File: src/rtl/gate_pipe_unit.sv
// Pipelined bitwise gate unit: per-beat opcode selects one of 15 gate functions or a
// running XOR accumulator; results travel through STAGES registers behind valid/ready.
module gate_bit (
  input  logic [3:0] op,
  input  logic       a,
  input  logic       b,
  input  logic       c,
  input  logic       d,
  input  logic       acc,
  output logic       y
);
  always_comb begin
    y = 1'b0;
    case (op)
      4'h0: y = ~a;
      4'h1: y = a & b;
      4'h2: y = ~(a & b);
      4'h3: y = a & ~b;
      4'h4: y = a | b;
      4'h5: y = ~(a | b);
      4'h6: y = a | ~b;
      4'h7: y = a ^ b;
      4'h8: y = ~(a ^ b);
      4'h9: y = ~((a & b) | c);
      4'hA: y = ~((a | b) & c);
      4'hB: y = ~((a & b) | (c & d));
      4'hC: y = ~((a | b) & (c | d));
      4'hD: y = c ? b : a;
      4'hE: y = ~(c ? b : a);
      4'hF: y = acc ^ a;
    endcase
  end
endmodule

module gate_pipe_unit #(
  parameter int WIDTH  = 8,
  parameter int STAGES = 2
) (
  input  logic             clk,
  input  logic             rst_n,
  input  logic             in_valid,
  output logic             in_ready,
  input  logic [3:0]       in_op,
  input  logic             in_last,
  input  logic [WIDTH-1:0] in_a,
  input  logic [WIDTH-1:0] in_b,
  input  logic [WIDTH-1:0] in_c,
  input  logic [WIDTH-1:0] in_d,
  output logic             out_valid,
  input  logic             out_ready,
  output logic [WIDTH-1:0] out_data,
  output logic             out_last
);
  typedef struct packed {
    logic             last;
    logic [WIDTH-1:0] data;
  } beat_t;

  logic              advance;
  logic [WIDTH-1:0]  acc;
  logic [WIDTH-1:0]  res;
  logic [STAGES:1]   vld_pipe;
  beat_t [STAGES:1]  beat_pipe;

  assign advance  = ~out_valid | out_ready;
  assign in_ready = advance;

  for (genvar i = 0; i < WIDTH; i++) begin : g_bit
    gate_bit u_bit (
      .op  (in_op),
      .a   (in_a[i]),
      .b   (in_b[i]),
      .c   (in_c[i]),
      .d   (in_d[i]),
      .acc (acc[i]),
      .y   (res[i])
    );
  end

  // Whole pipe moves in lockstep; bubbles stay in place rather than collapsing.
  always_ff @(posedge clk or negedge rst_n) begin
    if (!rst_n) begin
      vld_pipe  <= '0;
      beat_pipe <= '0;
    end else if (advance) begin
      vld_pipe[1]  <= in_valid;
      beat_pipe[1] <= '{last: in_last, data: res};
      for (int k = 2; k <= STAGES; k++) begin
        vld_pipe[k]  <= vld_pipe[k-1];
        beat_pipe[k] <= beat_pipe[k-1];
      end
    end
  end

  // Accumulator only reacts to accepted ACC beats; last clears it after its use.
  always_ff @(posedge clk or negedge rst_n) begin
    if (!rst_n)
      acc <= '0;
    else if (in_valid && in_ready && in_op == 4'hF)
      acc <= in_last ? '0 : (acc ^ in_a);
  end

  assign out_valid = vld_pipe[STAGES];
  assign out_data  = beat_pipe[STAGES].data;
  assign out_last  = beat_pipe[STAGES].last;
endmodule

File: config.mk
export PLATFORM = asap7
export DESIGN_NAME = gate_pipe_unit
export DESIGN_NICKNAME = d
export VERILOG_FILES = /design/src/rtl/gate_pipe_unit.sv
export SDC_FILE = /design/constraint.sdc
export NUM_CORES = 1
export LEC_CHECK = 0
export BUFFER_PORTS_ARGS = -buffer_cell BUFx3_ASAP7_75t_R
export CORE_ASPECT_RATIO = 1.25
export CORE_MARGIN = 1
export CORE_UTILIZATION = 40
export CORNER = TC
export CTS_BUF_LIST = BUFx4_ASAP7_75t_R BUFx8_ASAP7_75t_R
export CTS_CLUSTER_SIZE = 14
export DETAILED_ROUTE_END_ITERATION = 16
export HOLD_SLACK_MARGIN = 10.0
export PLACE_DENSITY = 0.64
export SLEW_MARGIN = 0
export SYNTH_ARGS = -nofsm -noshare
export SYNTH_HDL_FRONTEND = slang
export SYNTH_SLANG_ARGS = --single-unit
File: constraint.sdc
# times in ps, capacitances in fF
create_clock -name clk -period 870 [get_ports clk]
set_clock_uncertainty 15 [all_clocks]
set_input_delay 130.5 -clock clk [delete_from_list [all_inputs] [get_ports clk]]
set_output_delay 130.5 -clock clk [all_outputs]
set_load 0.5 [all_outputs]
Yosys cells after proc, flatten, opt, wreduce, memory -nomap -nowiden
Cells that the tools add are included.
W data, S select, Z words.
{ "totals": {"regBits": 28, "latchBits": 0, "mem_bits_rw": 0, "mem_bits_ro": 0, "elab_cells": 220, "mem_count": 0} }
{ "classes": {"n_addsub": 0, "multipliers": 0, "div": 0, "order_cmp": 0, "eq_ne": 15, "n_shift": 0, "mux": 17, "bitwise_logic": 179, "reduce_logical": 3} }
{ "op_table": {"columns": ["operator", "n"], "rows": [
  ["$pmux W1 S16", 8],
  ["$not A1 Y1", 81],
  ["$or A1 B1 Y1", 41],
  ["$and A1 B1 Y1", 40],
  ["$eq A4 B4 Y1 const B", 8],
  ["$eq A4 B3 Y1 const B", 4],
  ["$xor A1 B1 Y1", 16],
  ["$eq A4 B2 Y1 const B", 2],
  ["$mux W1", 8],
  ["$mux W8", 1],
  ["$xor A8 B8 Y8", 1],
  ["$eq A4 B1 Y1 const B", 1],
  ["$logic_not A4 Y1", 1],
  ["$logic_and A1 B1 Y1", 2]
]} }

Longest topological paths before layout
Gate-level depths: netlist of the first run.
{ "depth": {"depth_word": 4, "ltp_mapped": 9, "ltp_nobuf": 7} }

Hierarchy
A second synthesis of the first run with hierarchy kept.
{ "hier_totals": {"hier_cells": 480, "hier_area_um2": 53.902} }
{ "by_module_without_submodules": {"columns": ["module", "n_inst", "cells_each", "area_each_um2", "seq_area_each_um2"], "rows": [
  ["gate_bit", 8, 44, 4.301, 0.000],
  ["gate_pipe_unit", 1, 128, 19.493, 10.614]
]} }

Worst setup path before layout of the first run
OpenSTA, ideal clock, no wires.
{ "synth_path": {"path_type": "input -> output", "startpoint": "input port out_ready", "endpoint": "output port in_ready", "arrival_time_ps": 234.2, "required_ps": 724.5, "slack_ps": 490.3, "cell_stages": 4, "path_buffers": 2, "cell_sequence": "NOR2x1 -> INVx1 -> BUFx2 -> BUFx2"} }
{ "synth_between": {"elab_chain_len": 1} }
{ "synth_lines": {"columns": ["item", "line", "text"], "rows": [
  ["from (decl)", "50", "input logic out_ready,"],
  ["$or A1 B1 Y1", "65", "assign advance = ~out_valid | out_ready;"],
  ["to (decl)", "42", "output logic in_ready,"]
]} }
No other way between the ends.

Worst setup path in the final report of the first run
Same ends and word-level chain as after synthesis.

==> results of run 1 <==
[per-layer routing]
layer | wire length [um] | track usage | vias up
M1 | - | - | 1546
M2 | 421 | 0.186 | 2262
M3 | 592 | 0.180 | 262
M4 | 103 | 0.0183 | 38
M5 | 39 | 0.0227 | 0
M6 | 0 | 0 | 0
M7 | 0 | 0 | -
[worst max-delay path: stages]
cell,delay (ps)
BUFx3,15
NOR2x1,56
INVx1,129
BUFx3,52
[metrics by stage]
step / total power [mW] / std cells / util / setup slack (ps)
after floorplan: 0.105 / 441 / - / 490
after global placement: 0.117 / 539 / 0.447 / 338
after detailed placement: 0.118 / 539 / 0.447 / 332
after CTS: 0.138 / 543 / 0.451 / 337
after global routing: 0.143 / 543 / 0.451 / 323
final: 0.138 / 543 / 0.451 / 338
[power by group through the flow]
stage               Clock [mW]  Combinational [mW]  Sequential (mW)
global placement             0              0.0618           0.0553
detailed placement           0              0.0624           0.0552
CTS                     0.0214              0.0624           0.0544
floorplan                    0              0.0511           0.0540
global route            0.0222              0.0657           0.0551
finish                  0.0210              0.0624           0.0545
[state kept, by name, indices dropped and copies added (netlist names)]
signal and flops:
acc 8, out_data 8, vld_pipe 2, out_last 1, beat_pipe 9
[how the worst max path moves through the flow]
stage / start / end
3_5_place_dp: out_ready / acc[1]
6_report: out_ready / in_ready
2_1_floorplan: out_ready / in_ready
4_1_cts: out_ready / in_ready
5_1_grt: out_ready / in_ready
3_3_place_gp: out_ready / acc[1]
[Yosys cell counts, types with 4 or more instances]
library cell  instances  area share
AND2x2               14       0.026
AND3x1               14       0.026
AND4x1               14       0.030
AO21x1               40       0.073
AO221x1               6       0.018
AO22x1                5       0.014
AO32x1               14       0.034
AOI21x1               4      0.0097
AOI22x1               6       0.018
BUFx2                36       0.055
BUFx3                 4      0.0073
DFFASRHQNx1          28        0.22
INVx1                42       0.038
NAND2x1              34       0.062
NOR2x1               15       0.027
OA211x2               9       0.022
OA21x2               37       0.079
OAI21x1               8       0.019
OAI22x1              16       0.049
OR2x2                 6       0.011
OR3x1                13       0.024
OR4x1                 9       0.019
OR5x1                 4      0.0097
XNOR2x2              11       0.037
[kinds of logic after synthesis]
family	share of synthesized area
simple gates	0.253
compound gates	0.370
other cells	0.000913
buf+inv	0.111
xor+xnor	0.0435
flops	0.222
[area by class of cell]
cell class | instances | area share
tap | 90 | 0.0492
multi-input combinational | 298 | 0.599
inverter | 44 | 0.0369
clock buffer | 4 | 0.00903
tie | 28 | 0.0230
timing repair buffer | 51 | 0.0837
sequential | 28 | 0.199
==> metrics.md, run 1 <==
| Metric | Value |
|---|---|
| Outcome | finished clean |
| Routed WL per cell | 2.13 um |
| Hold wc startpoint | vld_pipe[1] |
| Design area | 53.3 um^2 |
| Layout area overhead | 11.3% |
| Switch share | 0.362 |
| Final slew viol count | 0 |
| FF-to-FF Start | vld_pipe[2] |
| Vias post-DR | a little over 4,000 |
| Root Driver | BUFx4 |
| Most common cell after layout, fill and taps aside | BUFx3 |
| Setup TNS Final | 0 ps |
| Total CTS buffers | 3 |
| Clock slew at reported path FFs | 27 ps |
| Hold endpoint | vld_pipe[2] |
| Largest net degree at the start of global routing | 31 |
| WP data arrival | 386 ps |
| Share of layout cells above drive strength 1 | 0.325 |
| Clock sink count | 28 |
| Global-route wire length before repair | 1820 um |
| Power share of the clock group | 0.152 |
| Post-route ant nets | 0 |
| Buffers on Ports | 51 |
| CTS tree | built |
| Netlist cell types | 41 |
| Period minus WS final | roughly 530 ps |
| IO Pins | 52 |
| 1st-pass router iterations | 2 |
| Achievable Freq | ~1.9 GHz |
| Final Wtd Congestion | 0.579 |
| Comb power frac | 0.453 |
| Die Ht | 14.2 um |
| Max cap viols | 0 |
| Most frequent cells in the layout | BUFx3, INVx1, AO21x1 |
| Iter 0 DRT Violations | 146 |
| Filler Cells Inserted | 650 |
| Mapped cell area | 47.9 um^2 |
| Setup bufs post-CTS | 0 |
| Clk Latency, worst-skew pair | 54 ps |
| Synthesis Warnings | 1 |
| Total GRT Usage | 0.0843 |
| Vias in the first global route | 3,773 |
| Seq pwr share | 0.395 |
| # setup viols final | 0 |
| Peak VDD IR | 0.00124 V |
| Hold WS | 41.4 ps |
| Synth Register Bits | 28 |
| Ant. Diodes | 0 |
| Total core area | between 100 and 150 um^2 |
| Initial core utilization | 0.406 |
| Internal Pwr Total | 87.9 uW |
| Syn Inst Count | 414 |
| Endpoints failing hold | 0 |
| Startpoint class of the critical path | input pin |
| Leakage | approximately 40 nW |
| Syn avg cell area | 0.116 um^2 |
| Switching power | approximately 50 uW |
| Worst-path fanout max | 30 |
| GR Overflow Total | 0 |
| Seq/Total Area, Yosys | 0.222 |
| Multi-input gate area | 31.9 um^2 |
| Setup CP Type | in2out |
| Measured slew at the worst slew-check pin | 258 ps |
| Nets | 495 |
| Reg-to-reg endpoint | acc[1] |
| Vias per cell | 7.57 |
| Remaining routing DRC violations | 0 |
| CTS resizes | 0 |
| H-tree Lvls | 1 |
| HP Class | reg2reg |
| CP required | 725 ps |
| Final WL | 1160 um |
| Die ar. | 168 um^2 |
| Worst r2r path cells | 6 |
| Maximum buffer depth of the clock tree | 2 |
| Internal reg-to-reg setup slack | 395 ps |
| # hold bufs at CTS | 0 |
| Top_reg_cell synth | DFFASRHQNx1 |
| Power Dens Cells | between 2000 and 3000 mW/mm^2 |
| Register area | 10.6 um^2 |
| Final period utilization | 0.611 |
| WHS Path Cells | 1 |
| Chip Width | 11.8 um |
| Rel. slew slack | 0.195 |
| DP HPWL | 884 um |
| Placed cell areas | between 50 and 60 um^2 |
| Worst setup EP type | primary output |
| Rows | 45 |
| Async SR Flop Fraction | 1.00 |
| RSZ-0062 raised after global routing | no |
(Power assumes the default switching activity.)
==> run 2: changes to the inputs <==
Settings changed: PLACE_DENSITY 0.64 to 0.66.
Clock period 870 ps to 480 ps, I/O delays scaled along.
==> run 2 against run 1 <==
Against the previous run:
- utilization increased by 0.20 points
- critical path type is now reg2out
- combinational power up 83%
- die area unchanged
- first-iteration DRC count decreased by 33%
- design area is 0.44% higher
==> metrics.md, run 2 (same netlist as run 1, synthesis figures left out) <==
| Metric | Value |
|---|---|
| Outcome | finished clean |
| Period minus WS final | 372 ps |
| Final WL | 1180 um (+2.2%) |
| 1st-pass router iterations | 4 (+2) |
| Worst r2r path cells | 8 (+2) |
| Vias in the first global route | 3,743 (-0.80%) |
| DP HPWL | 880 um (-0.43%) |
| Vias post-DR | 4,113 (+0.12%) |
| Root Driver | BUFx4 |
| Die ar. | 168 um^2 (unchanged) |
| IO Pins | 52 (unchanged) |
| Clock slew at reported path FFs | 29 ps (+2 ps) |
| # setup viols final | 0 (unchanged) |
| Setup TNS Final | 0 ps (unchanged) |
| Final Wtd Congestion | 0.597 (+3.1%) |
| Power Dens Cells | 4600 mW/mm^2 (+78%) |
| Total GRT Usage | 0.0863 (+0.00198) |
| Rows | 45 (unchanged) |
| Core Util, Final | 0.453 (+0.00198) |
| Share of layout cells above drive strength 1 | 0.330 (+0.00591) |
| Iter 0 DRT Violations | 98 (-33%) |
| Final slew viol count | 0 (unchanged) |
| Largest net degree at the start of global routing | 30 (-3.2%) |
| Die Ht | 14.2 um (unchanged) |
| Hold WS | 17.3 ps (-24.0 ps) |
| Endpoints failing hold | 0 (unchanged) |
| WP data arrival | 285 ps (-101 ps) |
| Peak VDD IR | 0.00134 V (+8.0%) |
| Worst-path fanout max | 29 (-3.3%) |
| Final period utilization | 0.775 |
| GR Overflow Total | 0 (unchanged) |
| Setup CP Type | reg2out |
| Remaining routing DRC violations | 0 (unchanged) |
| Rel. slew slack | 0.691 (+0.497) |
| HP Class | in2async |
| Total core area | 118 um^2 (unchanged) |
| Measured slew at the worst slew-check pin | 98.8 ps (-159 ps) |
| Max cap viols | 0 (unchanged) |
| Design area | 53.5 um^2 (+0.44%) |
| H-tree Lvls | 1 (unchanged) |
| CTS tree | built |
| Layout area overhead | 11.8% |
| Startpoint class of the critical path | flip-flop |
| Clock sink count | 28 (unchanged) |
| Chip Width | 11.8 um (unchanged) |
| RSZ-0062 raised after global routing | no |
| Initial core utilization | 0.406 (unchanged) |
| Nets | 499 (+0.81%) |
| Setup bufs post-CTS | 0 (unchanged) |
| Worst setup EP type | primary output |
| Global-route wire length before repair | 1860 um (+2.0%) |
| Maximum buffer depth of the clock tree | 2 (unchanged) |
| Biggest register | beat_pipe |
| Largest register FFs | 9 (unchanged) |
| Most common cell after layout, fill and taps aside | BUFx3 |
| Register area | 10.6 um^2 (unchanged) |
| CTS resizes | 0 (unchanged) |
| # hold bufs at CTS | 1 (+1) |
| Leakage | 39.8 nW (+0.62%) |
| CP required | 393 ps (-332 ps) |
| Post-route ant nets | 0 (unchanged) |
| Placed cell areas | 53.1 um^2 (+0.50%) |
| Ant. Diodes | 0 (unchanged) |
| Buffers on Ports | 51 (unchanged) |
| Clk Latency, worst-skew pair | 56 ps (+2 ps) |
| Vias per cell | 7.52 (-0.61%) |
| Routed WL per cell | 2.16 um (+1.4%) |
| Multi-input gate area | 31.9 um^2 (unchanged) |
| Most frequent cells in the layout | BUFx3, INVx1, AO21x1 |
| Filler Cells Inserted | 641 (-1.4%) |
| Total CTS buffers | 3 (unchanged) |
| Tot Pwr | 246 uW (+79%) |
| Achievable Freq | 2.69 GHz |
## run 2: final cells by class
type,instances,share of cell area
clock buffer,3,0.00572
clock inverter,1,0.00136
inverter,44,0.0368
multi-input combinational,298,0.596
sequential,28,0.198
tap,90,0.0490
tie,28,0.0229
timing repair buffer,55,0.0896
## run 2: worst paths after layout
check / start / endpoint / slack [ps]
min reg2reg: vld_pipe[1] / vld_pipe[2] / 42
max reg2reg: vld_pipe[2] / beat_pipe[5] / 142
min in group clk: in_valid / vld_pipe[1] / 18
min: rst_n / acc[3] / 17
max in group asynchronous: rst_n / acc[6] / 404
max: vld_pipe[2] / in_ready / 108
## run 2: critical path: stages, from the launching register on
cell and delay, ps:
DFFASRHQNx1 70, NOR2x1 17, BUFx3 34, INVx1 19, BUFx3 52, BUFx3 32
## run 2: where the power goes
| part | leakage (nW) | internal, mW | switching (mW) |
|---|---|---|---|
| Sequential | 5.01 | 0.0837 | 0.0143 |
| Combinational | 34.4 | 0.0576 | 0.0560 |
| Clock | 0.435 | 0.0124 | 0.0223 |
| Total | 39.8 | 0.154 | 0.0926 |
## run 2: per-layer routing
metal / global-route usage / vias up / wire (um)
M6: 0 / 0 / 0
M3: 0.182 / 284 / 592
M1: - / 1554 / -
M5: 0.0242 / 0 / 42
M7: 0 / - / 0
M2: 0.197 / 2242 / 423
M4: 0.0137 / 33 / 124
## run 2: metrics by stage
step / cells / worst slack [ps]
final: 547 / 108
after global routing: 547 / 96.5
after CTS: 547 / 106
after detailed placement: 542 / 83.0
after global placement: 542 / 86.0
after floorplan: 441 / 162
==> run 3: changes to the inputs <==
Settings changed: PLACE_DENSITY 0.66 to 0.64.
Clock period 480 ps to 360 ps, I/O delays scaled along.
==> run 3 against run 2 <==
Against the previous run:
- critical path depth decreased by 1
- utilization increased by 0.96 points
- cell count increased by 2.2%
- count of clock-buffer cells in the layout unchanged
- worst setup slack got worse by 75 ps
- power increased by 33%
- register-to-register slack got worse by 71 ps
- highest routed layer unchanged
==> metrics.md, run 3 (same netlist as run 1, synthesis figures left out) <==
| Metric | Value |
|---|---|
| Nets | 512 (+2.6%) |
| Filler Cells Inserted | 670 (+4.5%) |
| FF-to-FF Start | vld_pipe[2] |
| Layout area overhead | 14.1% |
| # setup viols final | 0 (unchanged) |
| Die Ht | 14.2 um (unchanged) |
| Switch share | 0.370 (-0.00601) |
| M4 Usage GRT | 0.0116 (-0.00217) |
| Total CTS buffers | 3 (unchanged) |
| DP HPWL | 927 um (+5.3%) |
| WHS Path Cells | 2 |
| Achievable Freq | between 3 and 4 GHz |
| Internal Pwr Total | 206 uW (+34%) |
| Worst-path fanout max | 26 (-10%) |
| Vias in the first global route | 3,887 (+3.8%) |
| Root Driver | BUFx4 |
| Rows | 45 (unchanged) |
| Final Wtd Congestion | 0.562 (-5.9%) |
| 1st-pass router iterations | 2 (-2) |
| Final WL | 1190 um (+0.68%) |
| Post-route ant nets | 0 (unchanged) |
| Die ar. | 168 um^2 (unchanged) |
| CTS resizes | 0 (unchanged) |
| Global-route wire length before repair | 1870 um (+0.59%) |
| RSZ-0062 raised after global routing | no |
| Chip Width | 11.8 um (unchanged) |
| CP required | 291 ps (-102 ps) |
| Clock slew at reported path FFs | 27 ps (about the same) |
| Maximum buffer depth of the clock tree | 2 (unchanged) |
| Largest register FFs | 9 (unchanged) |
| Startpoint class of the critical path | flip-flop |
| H-tree Lvls | 1 (unchanged) |
| Most common cell after layout, fill and taps aside | BUFx3 |
| Routed WL per cell | 2.13 um (-1.5%) |
| Clk Latency, worst-skew pair | 54 ps (-2 ps) |
| Initial core utilization | 0.406 (unchanged) |
| Buffers on Ports | 51 (unchanged) |
| Rel. slew slack | 0.606 (-0.0857) |
| Setup TNS Final | 0 ps (unchanged) |
| WP data arrival | 257 ps (-27 ps) |
| Final period utilization | 0.907 |
| Biggest register | beat_pipe |
| Total core area | 118 um^2 (unchanged) |
| Hold endpoint | beat_pipe[8] |
| Reg-to-reg endpoint | acc[1] |
| Peak VDD IR | 0.00219 V (+63%) |
| Seq pwr share | 0.402 (+0.004) |
| Comb power frac | 0.473 (+0.012) |
| Period minus WS final | about 330 ps |
| Internal reg-to-reg setup slack | 71 ps (-71 ps) |
| Outcome | finished clean |
| Grt M3 use | 0.190 (+0.00834) |
| Leakage | 41.5 nW (+4.3%) |
| Clock sink count | 28 (unchanged) |
| Switching power | 121 uW (+31%) |
| Endpoints failing hold | 0 (unchanged) |
| Total GRT Usage | 0.0863 (about the same) |
| Vias per cell | 7.50 (-0.29%) |
| Remaining routing DRC violations | 0 (unchanged) |
| IO Pins | 52 (unchanged) |
| Final slew viol count | 0 (unchanged) |
| CTS tree | built |
| Power Dens Cells | 5990 mW/mm^2 (+30%) |
| Measured slew at the worst slew-check pin | 126 ps (+27.4 ps) |
| Peak-usage layer in the global routing report | M3 |
| Worst setup EP type | primary output |
| Max cap viols | 0 (unchanged) |
| HP Class | in2reg |
| Grt M2 use | 0.188 (-0.00906) |
| Final WS setup | 33.6 ps (-74.5 ps) |
| Vias post-DR | 4,191 (+1.9%) |
| Power share of the clock group | 0.125 (-0.016) |
| Iter 0 DRT Violations | 101 (+3.1%) |
| GR Overflow Total | 0 (unchanged) |
| Ant. Diodes | 0 (unchanged) |
| Share of layout cells above drive strength 1 | 0.348 (+0.0171) |
| Setup CP Type | reg2out |
| Most frequent cells in the layout | BUFx3, INVx1, AO21x1 |
| Largest net degree at the start of global routing | 29 (-3.3%) |
| Hold wc startpoint | in_last |
| Worst r2r path cells | 6 (-2) |
| Pre-CTS setup slack | 17.0 ps (-65.9 ps) |
## run 3: cell count changes in the layout (fill, tap and decap cells not counted)
cell | before | now
BUFx3 | 54 | 62
BUFx2 | 1 | 4
INVx3 | 2 | 1
BUFx6f | 0 | 2
## run 3: cell type report
type	count	area, um^2	area share
well taps	90	2.62	0.0480
multi-input cells	298	31.9	0.584
flip-flops and latches	28	10.6	0.194
tie cells	28	1.22	0.0224
inverters	44	1.97	0.0360
repair buffers	68	6.01	0.110
clock buffers	3	0.306	0.00560
## run 3: power groups by stage
stage | combinational, mW | sequential [mW] | clock [mW]
floorplan | 0.124 | 0.131 | 0
global placement | 0.153 | 0.133 | 0
finish | 0.155 | 0.131 | 0.0410
detailed placement | 0.154 | 0.133 | 0
CTS | 0.155 | 0.131 | 0.0412
global route | 0.163 | 0.133 | 0.0435
## run 3: metrics by stage
stage / cell area (um^2) / util / instances / hold WS [ps] / total power, mW
4_1_cts: 54.7 / 0.463 / 559 / 12.3 / 0.328
3_3_place_gp: 54.1 / 0.458 / 552 / 42.9 / 0.286
5_1_grt: 54.7 / 0.463 / 559 / 12.2 / 0.340
2_1_floorplan: 49.1 / - / 441 / 17.8 / 0.254
6_report: 54.7 / 0.463 / 559 / 12.9 / 0.327
3_5_place_dp: 54.1 / 0.458 / 552 / 42.9 / 0.288
## run 3: metal layers
metal  wire length (um)  part of all wire
M7                    0                 0
M6                    0                 0
M5                   47             0.039
M4                   96             0.081
M3                  621              0.52
M2                  424              0.36
## run 3: how the worst max path moves through the flow
stage	endpoint	start	cells past startpoint
6_report	in_ready	vld_pipe[2]	4
3_3_place_gp	beat_pipe[5]	in_op[3]	9
4_1_cts	in_ready	vld_pipe[2]	4
2_1_floorplan	beat_pipe[5]	in_op[0]	8
5_1_grt	in_ready	vld_pipe[2]	4
3_5_place_dp	acc[1]	in_op[2]	8
## run 3: critical path: stages (launching register included)
cell and delay (ps):
DFFASRHQNx1 70, NOR2x1 21, INVx1 24, BUFx3 54
BUFx3 32
## run 3: timing repair
| action | 4_1_cts | 5_1_grt |
|---|---|---|
| endpoints found under the setup margin | 0 | 0 |
| hold buffers | 4 | 0 |
| endpoints found under the hold margin | 30 | 0 |
| setup buffers | 0 | 0 |
